**config.mk**
```make
export PLATFORM = asap7
export DESIGN_NAME = led_seq_ctrl
export DESIGN_NICKNAME = d
export VERILOG_FILES = /design/src/rtl/led_seq_pkg.sv /design/src/rtl/btn_debounce.sv /design/src/rtl/led_seq_ctrl.sv
export SDC_FILE = /design/constraint.sdc
export NUM_CORES = 1
export LEC_CHECK = 0
export ABC_AREA = 1
export BUFFER_PORTS_ARGS = -buffer_cell BUFx2_ASAP7_75t_R
export CAP_MARGIN = 10
export CORE_ASPECT_RATIO = 0.5
export CORE_MARGIN = 1
export CORE_UTILIZATION = 57
export CORNER = TC
export DETAILED_ROUTE_END_ITERATION = 8
export PLACE_DENSITY_LB_ADDON = 0.12
export SYNTH_ARGS = -nofsm -noshare
export SYNTH_HDL_FRONTEND = slang
export SYNTH_SLANG_ARGS = --single-unit
```
**constraint.sdc**
```tcl
# times in ps, capacitances in fF
create_clock -name clk -period 330 [get_ports clk]
set_clock_uncertainty 20 [all_clocks]
set_input_delay 33 -clock clk [delete_from_list [all_inputs] [get_ports clk]]
set_output_delay 33 -clock clk [all_outputs]
set_load 5 [all_outputs]
```
**src/rtl/led_seq_pkg.sv**
```systemverilog
// Shared encodings for the LED sequencer: FSM states, step modes, button indices
// and the pattern-advance function.
package led_seq_pkg;

    typedef enum logic [1:0] {
        ST_IDLE  = 2'b00,
        ST_RUN   = 2'b01,
        ST_PAUSE = 2'b10
    } state_e;

    typedef enum logic [1:0] {
        MODE_UP   = 2'b00,
        MODE_DOWN = 2'b01,
        MODE_ROL  = 2'b10,
        MODE_ROR  = 2'b11
    } mode_e;

    localparam int BTN_RUN  = 0;
    localparam int BTN_STEP = 1;
    localparam int BTN_LOAD = 2;

    // Rotating an all-zero pattern would stay dark forever, so it reseeds with bit 0.
    function automatic logic [7:0] next_led(input logic [7:0] cur, input mode_e m);
        logic [7:0] nxt;
        nxt = cur;
        case (m)
            MODE_UP:   nxt = cur + 8'd1;
            MODE_DOWN: nxt = cur - 8'd1;
            MODE_ROL:  nxt = (cur == 8'h00) ? 8'h01 : {cur[6:0], cur[7]};
            MODE_ROR:  nxt = (cur == 8'h00) ? 8'h01 : {cur[0], cur[7:1]};
            default:   nxt = cur;
        endcase
        return nxt;
    endfunction

endpackage

```
**src/rtl/btn_debounce.sv**
```systemverilog
// Two-flop synchronizer plus debouncer: one press_pulse per accepted press, after
// DEBOUNCE_CYCLES consecutive high samples following a low level.
module btn_debounce #(
    parameter int DEBOUNCE_CYCLES = 250000
) (
    input  logic clk,
    input  logic rst_in,
    input  logic btn_raw,
    output logic press_pulse
);

    localparam int CNT_W = (DEBOUNCE_CYCLES > 1) ? $clog2(DEBOUNCE_CYCLES) : 1;
    localparam logic [CNT_W-1:0] CNT_LAST = CNT_W'(DEBOUNCE_CYCLES - 1);

    logic             sync1_q;
    logic             sync2_q;
    logic             fired_q;
    logic             press_q;
    logic [CNT_W-1:0] cnt_q;

    always_ff @(posedge clk) begin
        if (!rst_in) begin
            sync1_q <= 1'b0;
            sync2_q <= 1'b0;
            fired_q <= 1'b0;
            press_q <= 1'b0;
            cnt_q   <= '0;
        end else begin
            sync1_q <= btn_raw;
            sync2_q <= sync1_q;
            // NOTE: press_q defaults low every cycle, so it can only ever be a one-cycle pulse.
            press_q <= 1'b0;
            if (!sync2_q) begin
                cnt_q   <= '0;
                fired_q <= 1'b0;
            end else if (!fired_q) begin
                if (cnt_q == CNT_LAST) begin
                    press_q <= 1'b1;
                    fired_q <= 1'b1;
                end else begin
                    cnt_q <= cnt_q + CNT_W'(1);
                end
            end
        end
    end

    assign press_pulse = press_q;

endmodule

```
**src/rtl/led_seq_ctrl.sv**
```systemverilog
// LED sequencer: debounced run/step/load buttons drive an IDLE/RUN/PAUSE FSM that
// advances an 8-bit pattern on a prescaled tick (RUN) or on a manual step.
module led_seq_ctrl
    import led_seq_pkg::*;
#(
    parameter int CLK_DIV         = 12500000,
    parameter int DEBOUNCE_CYCLES = 250000
) (
    input  logic       clk,
    input  logic       rst_in,
    input  logic [7:0] switch,
    input  logic [1:0] mode,
    input  logic [2:0] push_btn,
    output logic [7:0] led,
    output logic       step_out,
    output logic [1:0] state_out
);

    localparam int PRE_W = $clog2(CLK_DIV);
    localparam logic [PRE_W-1:0] PRE_LAST = PRE_W'(CLK_DIV - 1);

    logic run_p;
    logic step_p;
    logic load_p;

    btn_debounce #(.DEBOUNCE_CYCLES(DEBOUNCE_CYCLES)) u_btn_run (
        .clk(clk), .rst_in(rst_in), .btn_raw(push_btn[BTN_RUN]), .press_pulse(run_p)
    );
    btn_debounce #(.DEBOUNCE_CYCLES(DEBOUNCE_CYCLES)) u_btn_step (
        .clk(clk), .rst_in(rst_in), .btn_raw(push_btn[BTN_STEP]), .press_pulse(step_p)
    );
    btn_debounce #(.DEBOUNCE_CYCLES(DEBOUNCE_CYCLES)) u_btn_load (
        .clk(clk), .rst_in(rst_in), .btn_raw(push_btn[BTN_LOAD]), .press_pulse(load_p)
    );

    state_e           state_q;
    logic [7:0]       led_q;
    logic             step_q;
    logic [PRE_W-1:0] presc_q;

    logic in_run;
    logic term_cnt;
    logic advance;

    // Load beats a run toggle, which beats an advance; losers are dropped outright.
    assign in_run   = (state_q == ST_RUN);
    assign term_cnt = in_run && (presc_q == PRE_LAST);
    assign advance  = !load_p && !run_p && (in_run ? term_cnt : step_p);

    always_ff @(posedge clk) begin
        if (!rst_in) begin
            state_q <= ST_IDLE;
            led_q   <= 8'h00;
            step_q  <= 1'b0;
            presc_q <= '0;
        end else begin
            step_q <= advance;

            if (!in_run || load_p || term_cnt) begin
                presc_q <= '0;
            end else begin
                presc_q <= presc_q + PRE_W'(1);
            end

            if (load_p) begin
                led_q <= switch;
            end else if (advance) begin
                led_q <= next_led(led_q, mode_e'(mode));
            end

            if (run_p && !load_p) begin
                case (state_q)
                    ST_IDLE:  state_q <= ST_RUN;
                    ST_RUN:   state_q <= ST_PAUSE;
                    ST_PAUSE: state_q <= ST_RUN;
                    default:  state_q <= ST_IDLE;
                endcase
            end
        end
    end

    assign led       = led_q;
    assign step_out  = step_q;
    assign state_out = state_q;

endmodule

```
==> results of run 1 <==
## layout make-up
class                           instances  area, um2
Timing Repair Buffer                   81       6.31
Multi-Input combinational cell        503       52.1
Clock buffer                           12       1.87
Tap cell                               64       1.87
Fill cell                             793       53.9
Inverter                              105       4.86
Sequential cell                       101       29.5
Clock inverter                          4      0.787
## logic make-up (layout without fill, tap and decap cells)
kind of cell / after synthesis / count (layout) / synth area share
AND/OR/NAND/NOR: 328 / 328 / 0.354
XOR/XNOR: 23 / 23 / 0.0423
flip-flops: 101 / 101 / 0.335
AO/OA/AOI/OAI: 151 / 151 / 0.192
buffers and inverters: 120 / 202 / 0.0737
adder cells (fa/ha/maj): 1 / 1 / 0.00232
## power groups by stage
| stage | Clock (mW) | Combinational, mW | Sequential, mW |
|---|---|---|---|
| after floorplan | 0 | 0.0182 | 0.377 |
| after global placement | 0 | 0.0228 | 0.377 |
| after detailed placement | 0 | 0.0229 | 0.377 |
| after CTS | 0.254 | 0.0279 | 0.361 |
| after global routing | 0.262 | 0.0294 | 0.361 |
| final | 0.249 | 0.0279 | 0.361 |
## registers in the layout (all words and copies together) (netlist names), 2 cells and up
signal,flops
presc_q,24
u_btn_step.cnt_q,18
u_btn_run.cnt_q,18
led,8
state_out,2
u_btn_load.cnt_q,18
## placed cells by master, fill, tap and decap left out, types with 2 or more instances in the layout
master          n
NAND3x1         5
INVx3           4
BUFx4           9
CKINVDCx5p33    2
NAND2x2         9
NOR2x1         92
BUFx24          2
OR2x2           6
AOI211x1        2
AND4x1         15
AND2x2         37
NOR3x1          5
OAI21x1        31
INVx1          98
NAND2x1        83
AOI21x1        54
AO21x1         23
OR5x1           2
BUFx3          28
OA21x2         30
AND3x1         40
AND5x1          4
OA211x2         3
AO221x1         3
OR3x1           9
XOR2x2         21
OR4x1           6
DFFHQNx1      101
NOR2x2         11
AOI221x1        2
INVx2           3
BUFx2          54
## layer usage
layer  up-vias  wire, um  global-route usage
M3         178       650               0.169
M7           -         0                   0
M6           0         0                   0
M4          25        73              0.0233
M1        2495         -                   -
M5           0        21              0.0150
M2        3151       623               0.202
## tightest hold or removal path, stage by stage
cell	delay, ps
BUFx2	15
BUFx2	17
NOR2x1	9
AOI21x1	9
NAND2x1	14
AOI21x1	10
## path summary, 6_finish.rpt
path / cells past startpoint / from / endpoint / slack, ps
max: 10 / state_out[0] / presc_q[16] / 12
min: 6 / switch[7] / led[7] / 3
max reg2reg: 10 / state_out[0] / presc_q[16] / 12
min reg2reg: 1 / u_btn_run.sync1_q / u_btn_run.sync2_q / 28
## what timing repair did
action	CTS	global route
gates resized for setup	0	3
setup buffers	0	4
hold buffers	28	0
endpoints found under the hold margin	14	0
setup endpoints to repair	0	7
==> impl_metrics.env, run 1 <==
export IMPL_synthDistinctLibCells=42
export IMPL_path_buf_inv=3
export IMPL_post_route_period_util=0.963
export IMPL_fmax_mhz=3150
export IMPL_start_util=0.581
export IMPL_swShare=0.227
export IMPL_path_delay_family="simple AND/OR/NAND/NOR gates"
export IMPL_grt_setup_unrepaired="no"
export IMPL_vias=5849
export IMPL_place_hpwl_um=1020
export IMPL_hold_path_class="in2reg"
export IMPL_drtIter0Drc=94
export IMPL_grt_pass1_wl_um=2380
export IMPL_design_die_area_um2=211
export IMPL_finalCriticalPeriod_ps=318
export IMPL_syn_area_per_cell_um2=0.121
export IMPL_synth_most_common_cell="DFFHQNx1"
export IMPL_fp_row_count=32
export IMPL_drv_cap=0
export IMPL_slew_headroom=0.508
export IMPL_p_total_mw=0.638
export IMPL_p_switching_mw=0.145
export IMPL_crit_type="reg2reg"
export IMPL_p_leak_nw=90.3
export IMPL_core_area_um2=151
export IMPL_startpoint_type="flip-flop"
export IMPL_setup_viol=0
export IMPL_peakVddDrop_v=0.00314
export IMPL_yosys_area_top_type_share=0.335
export IMPL_place_area_um2=92.0
export IMPL_slew_viol_final=0
export IMPL_p_int_mw=0.493
export IMPL_ys_flop_type="DFFHQNx1"
export IMPL_hold_viol=0
export IMPL_gp_congestion=0.547
export IMPL_ys_warnings_count=1
export IMPL_dieWidth_um=19.6
export IMPL_worst_pin_slew_ps=158
export IMPL_drtPass1Iterations=3
export IMPL_ys_ff_latch=101
export IMPL_grt_max_degree=18
export IMPL_setup_tns_final_ps=0
export IMPL_asyncSetResetFlopFracSynth=0
export IMPL_post_route_util=0.644
export IMPL_wl_per_cell_um=1.57
export IMPL_path_cells="INVx3, NAND2x2, NOR3x1, NAND3x1, NOR2x1, INVx1, AND2x2, INVx1, AO21x1, NOR2x1"
export IMPL_dieHeight_um=10.8
export IMPL_clkSlewWorstSetupHoldPaths_ps=32
export IMPL_stdcell_count=870
export IMPL_finalWirelength_um=1370
export IMPL_pwr_share_seq=0.566
export IMPL_syn_cell_area_um2=87.8
export IMPL_endpoint_kind="flip-flop"
export IMPL_ys_top_cells_by_count="101 x DFFHQNx1, 98 x INVx1, 93 x NOR2x1"
export IMPL_syn_inst=724
export IMPL_synth_area_top_cells="DFFHQNx1 34%, NOR2x1 9.3%, NAND2x1 8.4%"
export IMPL_seq_area_frac_synth=0.335
export IMPL_powerDensity_mw_per_mm2=6560
export IMPL_tritoncts="built"
export IMPL_final_setup_worst_slack_ps=12.3
export IMPL_antenna_left=0
export IMPL_cts_root_buf="BUFx4"
export IMPL_io_pins=26
export IMPL_dp_cells=822
export IMPL_cp_slowest_stage_delay_ps=71
export IMPL_fin_hold_ws_ps=2.89
export IMPL_cts_sinks=101
export IMPL_grt_pass1_vias=5513
export IMPL_synth_area_leader_cell="DFFHQNx1"
export IMPL_worstPathRequired_ps=364
export IMPL_htree_levels=3
export IMPL_drc=0
export IMPL_crit_slowest_cell="DFFHQNx1"
export IMPL_numCtsBuffers=9
export IMPL_timing_critical_path_fanout_max=12
export IMPL_nets=817
export IMPL_outcome="complete, no violations"
export IMPL_clock_latency_ps=68
export IMPL_postLayoutCellArea_um2=97.3
export IMPL_clkPwrFrac=0.390
export IMPL_pre_cts_slack_ps=8.65
export IMPL_viasPerCell=6.72
export IMPL_worstPathArrival_ps=352
export IMPL_synth_nets=740
export IMPL_grt_ovfl_total=0
export IMPL_grt_usage=0.0846
export IMPL_drive_gt1_frac=0.280
export IMPL_combPwrFrac=0.044
export IMPL_antenna_cells=0
export IMPL_port_buffers=25
export IMPL_clock_path_buffers=2
export IMPL_area_growth_syn_to_layout_pct=10.8
No activity file was read; power rests on OpenSTA's default activity.
==> run 2: changes to the inputs <==
--- a/config.mk
+++ b/config.mk
@@ -8,7 +8,7 @@
 export ABC_AREA = 1
 export BUFFER_PORTS_ARGS = -buffer_cell BUFx2_ASAP7_75t_R
 export CAP_MARGIN = 10
-export CORE_ASPECT_RATIO = 0.5
+export CORE_ASPECT_RATIO = 0.75
 export CORE_MARGIN = 1
 export CORE_UTILIZATION = 57
 export CORNER = TC
==> run 2 against run 1 <==
Against the previous run: sequential share of layout area is 0.11 points lower; critical endpoint is now presc_q[15]; core utilization rose by 0.68 points; largest cell class unchanged; worst setup slack worse by 2.3 ps; critical path type unchanged; maximum frequency shrank 0.73%; largest power group unchanged; die area shrank 1.2%; global-route usage grew 0.17 points; routed wire length up 3.9%; flip-flop and latch count is the same; combinational power increased by 3%.
==> impl_metrics.env, run 2 (synthesis gave the netlist of run 1 again) <==
export IMPL_outcome="complete, no violations"
export IMPL_n_fill_cell=793
export IMPL_post_route_period_util=0.970
export IMPL_clock_latency_ps=68
export IMPL_nets=820
export IMPL_r2r_start="presc_q[0]"
export IMPL_cts_sinks=101
export IMPL_finalWirelength_um=1420
export IMPL_vias=5929
export IMPL_setup_tns_final_ps=0
export IMPL_finalCriticalPeriod_ps=320
export IMPL_grt_max_degree=18
export IMPL_grt_pass1_wl_um=2410
export IMPL_numCtsBuffers=9
export IMPL_largest_reg_flops=24
export IMPL_setup_viol=0
export IMPL_drtPass1Iterations=4
export IMPL_htree_levels=3
export IMPL_io_pins=26
export IMPL_slew_viol_final=0
export IMPL_cts_root_buf="BUFx4"
export IMPL_wl_per_cell_um=1.60
export IMPL_fp_row_count=39
export IMPL_clkSlewWorstSetupHoldPaths_ps=31
export IMPL_peakVddDrop_v=0.00251
export IMPL_layout_commonest_cell="DFFHQNx1"
export IMPL_port_buffers=25
export IMPL_wl_m2_um=637
export IMPL_drtIter0Drc=76
export IMPL_timing_critical_path_fanout_max=6
export IMPL_place_hpwl_um=1080
export IMPL_grt_ovfl_total=0
export IMPL_p_leak_nw=90.8
export IMPL_fin_hold_ws_ps=5.00
export IMPL_startpoint_type="flip-flop"
export IMPL_tritoncts="built"
export IMPL_regMostFlops="presc_q"
export IMPL_dr_wl_m3_um=661
export IMPL_area_growth_syn_to_layout_pct=11.2
export IMPL_worstPathArrival_ps=354
export IMPL_drive_gt1_frac=0.283
export IMPL_post_route_util=0.650
export IMPL_endpoint_kind="flip-flop"
export IMPL_drv_cap=0
export IMPL_design_die_area_um2=208
export IMPL_worst_pin_slew_ps=161
export IMPL_powerDensity_mw_per_mm2=6340
export IMPL_worstPathRequired_ps=364
export IMPL_slew_headroom=0.497
export IMPL_hold_path_class="in2reg"
export IMPL_crit_type="reg2reg"
export IMPL_drc=0
export IMPL_antenna_cells=0
export IMPL_path_buf_inv=0
export IMPL_stdcell_count=886
export IMPL_m4_length_um=97
export IMPL_grt_pass1_vias=5564
export IMPL_hold_start="rst_in"
export IMPL_final_cell_mix="101 x DFFHQNx1, 97 x INVx1, 93 x NOR2x1, 82 x NAND2x1"
export IMPL_crit_slowest_cell="DFFHQNx1"
export IMPL_cp_slowest_stage_delay_ps=70
export IMPL_path_delay_family="simple AND/OR/NAND/NOR gates"
export IMPL_grt_usage=0.0863
export IMPL_grt_setup_unrepaired="yes"
export IMPL_dieHeight_um=12.7
export IMPL_start_util=0.585
export IMPL_dp_cells=836
export IMPL_antenna_left=0
export IMPL_core_area_um2=150
export IMPL_gp_congestion=0.575
export IMPL_fmax_mhz=3130
export IMPL_hold_viol=0
export IMPL_viasPerCell=6.69
export IMPL_path_cells="NOR2x2, AND3x2, NAND2x2, NOR2x2, NAND2x2, NOR2x2, NAND2x2, NOR2x2, XOR2x1, NOR2x1"
export IMPL_startpoint="presc_q[0]"
export IMPL_clock_path_buffers=2
export IMPL_dieWidth_um=16.3
export IMPL_cp_common_cell="NOR2x2"
[run 2: metrics by stage]
step	power, mW	instance area, um2	setup slack [ps]
CTS	0.624	96.8	2.57
detailed placement	0.401	92.5	5.60
global placement	0.400	92.5	11.6
global route	0.633	97.6	-1.12
floorplan	0.395	87.8	16.4
finish	0.619	97.6	10.0
[run 2: power breakdown]
part	switching (mW)	total, mW	internal [mW]
Combinational	0.0150	0.0286	0.0136
Clock	0.129	0.229	0.101
Sequential	0.000875	0.361	0.360
[run 2: worst paths after layout]
check	slack, ps	endpoint	cells past startpoint
hold reg to reg	29	u_btn_run.sync2_q	1
hold / removal	5	step_out	4
setup / recovery	10	presc_q[15]	10
setup reg to reg	10	presc_q[15]	10
[run 2: cell type report]
class	count	area, um2	share of cell area
Timing Repair Buffer	84	6.68	0.0684
Inverter	105	4.87	0.0499
Multi-Input combinational cell	503	52.1	0.534
Tap cell	78	2.27	0.0233
Clock buffer	11	1.56	0.0160
Sequential cell	101	29.5	0.302
Clock inverter	4	0.656	0.00672
[run 2: per-layer routing]
layer / global-route usage / up-vias / share of wire
M1: - / 2501 / -
M2: 0.218 / 3190 / 0.45
M4: 0.0231 / 27 / 0.068
M5: 0.0176 / 0 / 0.018
M7: 0 / - / 0
M6: 0 / 0 / 0
M3: 0.163 / 211 / 0.46
[run 2: worst reg2reg max path, stage delays in order (launching register included)]
cell and delay, ps:
DFFHQNx1 70, NOR2x2 22, AND3x2 27, NAND2x2 19, NOR2x2 19, NAND2x2 19
NOR2x2 19, NAND2x2 22, NOR2x2 27, XOR2x1 32, NOR2x1 12
[run 2: repair_timing]
item                                    CTS  global route
endpoints found under the setup margin    0             5
setup buffers                             0             6
endpoints found under the hold margin    14             0
hold buffers                             29             0
resized for setup                         0             4
==> run 3: changes to the inputs <==
--- a/config.mk
+++ b/config.mk
@@ -13,7 +13,9 @@
 export CORE_UTILIZATION = 57
 export CORNER = TC
 export DETAILED_ROUTE_END_ITERATION = 8
-export PLACE_DENSITY_LB_ADDON = 0.12
+export PLACE_DENSITY = 0.75
 export SYNTH_ARGS = -nofsm -noshare
 export SYNTH_HDL_FRONTEND = slang
+export SYNTH_HIERARCHICAL = 1
+export SYNTH_MINIMUM_KEEP_SIZE = 0
 export SYNTH_SLANG_ARGS = --single-unit
==> run 3 against run 2 <==
Against the previous run: maximum frequency increased by 3.1%; clock-buffer cell count increased by 5; flip-flop and latch count unchanged; largest power group unchanged; register-to-register slack improved by 9.7 ps; global-route usage increased by 0.25 points; sequential power about the same; power decreased by 4.3%; highest routed layer unchanged.
==> impl_metrics.env, run 3 <==
export IMPL_largest_reg_flops=24
export IMPL_hold_path_class="in2reg"
export IMPL_dp_cells=885
export IMPL_p_leak_nw=89.8
export IMPL_cts_sinks=101
export IMPL_crit_type="reg2reg"
export IMPL_fmax_mhz=3220
export IMPL_syn_cell_area_um2=93.9
export IMPL_synthDistinctLibCells=36
export IMPL_layout_commonest_cell="INVx1"
export IMPL_ys_ff_latch=101
export IMPL_hold_start="switch[0]"
export IMPL_io_pins=26
export IMPL_regMostFlops="presc_q"
export IMPL_postLayoutCellArea_um2=102
export IMPL_drtIter0Drc=81
export IMPL_finalCriticalPeriod_ps=310
export IMPL_worstPathRequired_ps=365
export IMPL_post_route_period_util=0.940
export IMPL_worst_pin_slew_ps=103
export IMPL_fp_row_count=40
export IMPL_final_cell_mix="112 x INVx1, 110 x NOR2x1, 101 x DFFHQNx1, 96 x NAND2x1, 72 x AOI21x1"
export IMPL_clock_path_buffers=2
export IMPL_startpoint="state_out[0]"
export IMPL_drive_gt1_frac=0.231
export IMPL_grt_usage=0.0887
export IMPL_finalWirelength_um=1550
export IMPL_start_util=0.590
export IMPL_synth_area_leader_cell="DFFHQNx1"
export IMPL_seq_area_frac_synth=0.314
export IMPL_peakVddDrop_v=0.00314
export IMPL_htree_levels=3
export IMPL_nets=860
export IMPL_slew_viol_final=0
export IMPL_vias=6198
export IMPL_wl_per_cell_um=1.66
export IMPL_drc=0
export IMPL_grt_setup_unrepaired="no"
export IMPL_cts_root_buf="BUFx4"
export IMPL_grt_ovfl_total=0
export IMPL_place_area_um2=98.2
export IMPL_area_growth_syn_to_layout_pct=8.54
export IMPL_endpoint_kind="flip-flop"
export IMPL_numCtsBuffers=9
export IMPL_grt_pass1_vias=5977
export IMPL_asyncSetResetFlopFracSynth=0
export IMPL_yosys_area_top_type_share=0.314
export IMPL_synth_nets=790
export IMPL_setup_viol=0
export IMPL_place_hpwl_um=1210
export IMPL_outcome="complete, no violations"
export IMPL_slew_headroom=0.678
export IMPL_synth_area_top_cells="DFFHQNx1 31%, NOR2x1 10%, AOI21x1 8.9%"
export IMPL_synth_most_common_cell="INVx1"
export IMPL_powerDensity_mw_per_mm2=5820
export IMPL_grt_pass1_wl_um=2680
export IMPL_core_area_um2=159
export IMPL_p_total_mw=0.593
export IMPL_ys_warnings_count=35
export IMPL_syn_inst=774
export IMPL_stdcell_count=929
export IMPL_worstPathArrival_ps=346
export IMPL_setup_tns_final_ps=0
export IMPL_grt_max_degree=24
export IMPL_hold_viol=0
export IMPL_dieHeight_um=13.1
export IMPL_drv_cap=0
export IMPL_dieWidth_um=16.8
export IMPL_design_die_area_um2=221
export IMPL_post_cts_repair_setup_buffers=0
export IMPL_ys_flop_type="DFFHQNx1"
export IMPL_ys_top_cells_by_count="112 x INVx1, 110 x NOR2x1, 101 x DFFHQNx1"
export IMPL_viasPerCell=6.67
export IMPL_clock_latency_ps=66
export IMPL_tritoncts="built"
export IMPL_port_buffers=25
export IMPL_clkSlewWorstSetupHoldPaths_ps=29
export IMPL_r2r_start="state_out[0]"
export IMPL_n_fill_cell=842
export IMPL_drtPass1Iterations=3
export IMPL_antenna_cells=0
export IMPL_timing_critical_path_fanout_max=5
export IMPL_gp_congestion=0.605
export IMPL_startpoint_type="flip-flop"
export IMPL_antenna_left=0
export IMPL_syn_area_per_cell_um2=0.121
-- run 3: metal layers --
layer / GRT usage / vias to the layer above / routed length, um
M1: - / 2610 / -
M2: 0.229 / 3319 / 697
M3: 0.165 / 250 / 702
M4: 0.0242 / 19 / 126
M5: 0.0150 / 0 / 19
M6: 0 / 0 / 0
M7: 0 / - / 0
-- run 3: area by class of cell --
type / count / area [um2] / share of cell area
Sequential cell: 101 / 29.5 / 0.289
Multi-Input combinational cell: 534 / 57.0 / 0.559
Tap cell: 80 / 2.33 / 0.0229
Inverter: 124 / 5.74 / 0.0564
Timing Repair Buffer: 74 / 5.76 / 0.0565
Clock buffer: 16 / 1.65 / 0.0162
-- run 3: per-stage QoR --
| stage | hold WS, ps | util | setup slack [ps] |
|---|---|---|---|
| global placement | 29.7 | 0.617 | 29.9 |
| finish | 3.09 | 0.640 | 19.7 |
| floorplan | 19.0 | - | 14.9 |
| CTS | 1.09 | 0.640 | 22.1 |
| global route | 2.40 | 0.640 | 6.19 |
| detailed placement | 29.6 | 0.617 | 21.5 |
-- run 3: final timing paths --
| kind | endpoint | slack [ps] | cells after the start |
|---|---|---|---|
| min | led[0] | 3 | 5 |
| min reg2reg | u_btn_load/sync2_q | 25 | 1 |
| max | led[3] | 20 | 10 |
| max reg2reg | led[3] | 20 | 10 |
-- run 3: cell families after synthesis --
group	share of synthesized area
DFF	0.314
and+or+nand+nor	0.354
buffers and inverters	0.0795
AOI/OAI and AO/OA	0.211
xor gates and xnor gates	0.0394
adders and majority gates	0.00217
-- run 3: report_power, final --
group          internal (mW)  total (mW)  switching (mW)
Sequential             0.361       0.362         0.00116
Combinational         0.0146      0.0318          0.0172
Clock                 0.0848       0.199           0.114
-- run 3: critical path: stages, from the launching register on --
cell,delay (ps)
DFFHQNx1,76
NOR2x1,29
AND3x1,26
NAND2x2,14
INVx2,9
AOI21x1,15
INVx1,17
NAND2x1,35
AOI211x1,24
NOR2x1,14
BUFx2,18
-- run 3: timing repair --
| action | 4_1_cts | 5_1_grt |
|---|---|---|
| resized for setup | 0 | 0 |
| endpoints found under the hold margin | 17 | 1 |
| hold buffers | 27 | 1 |
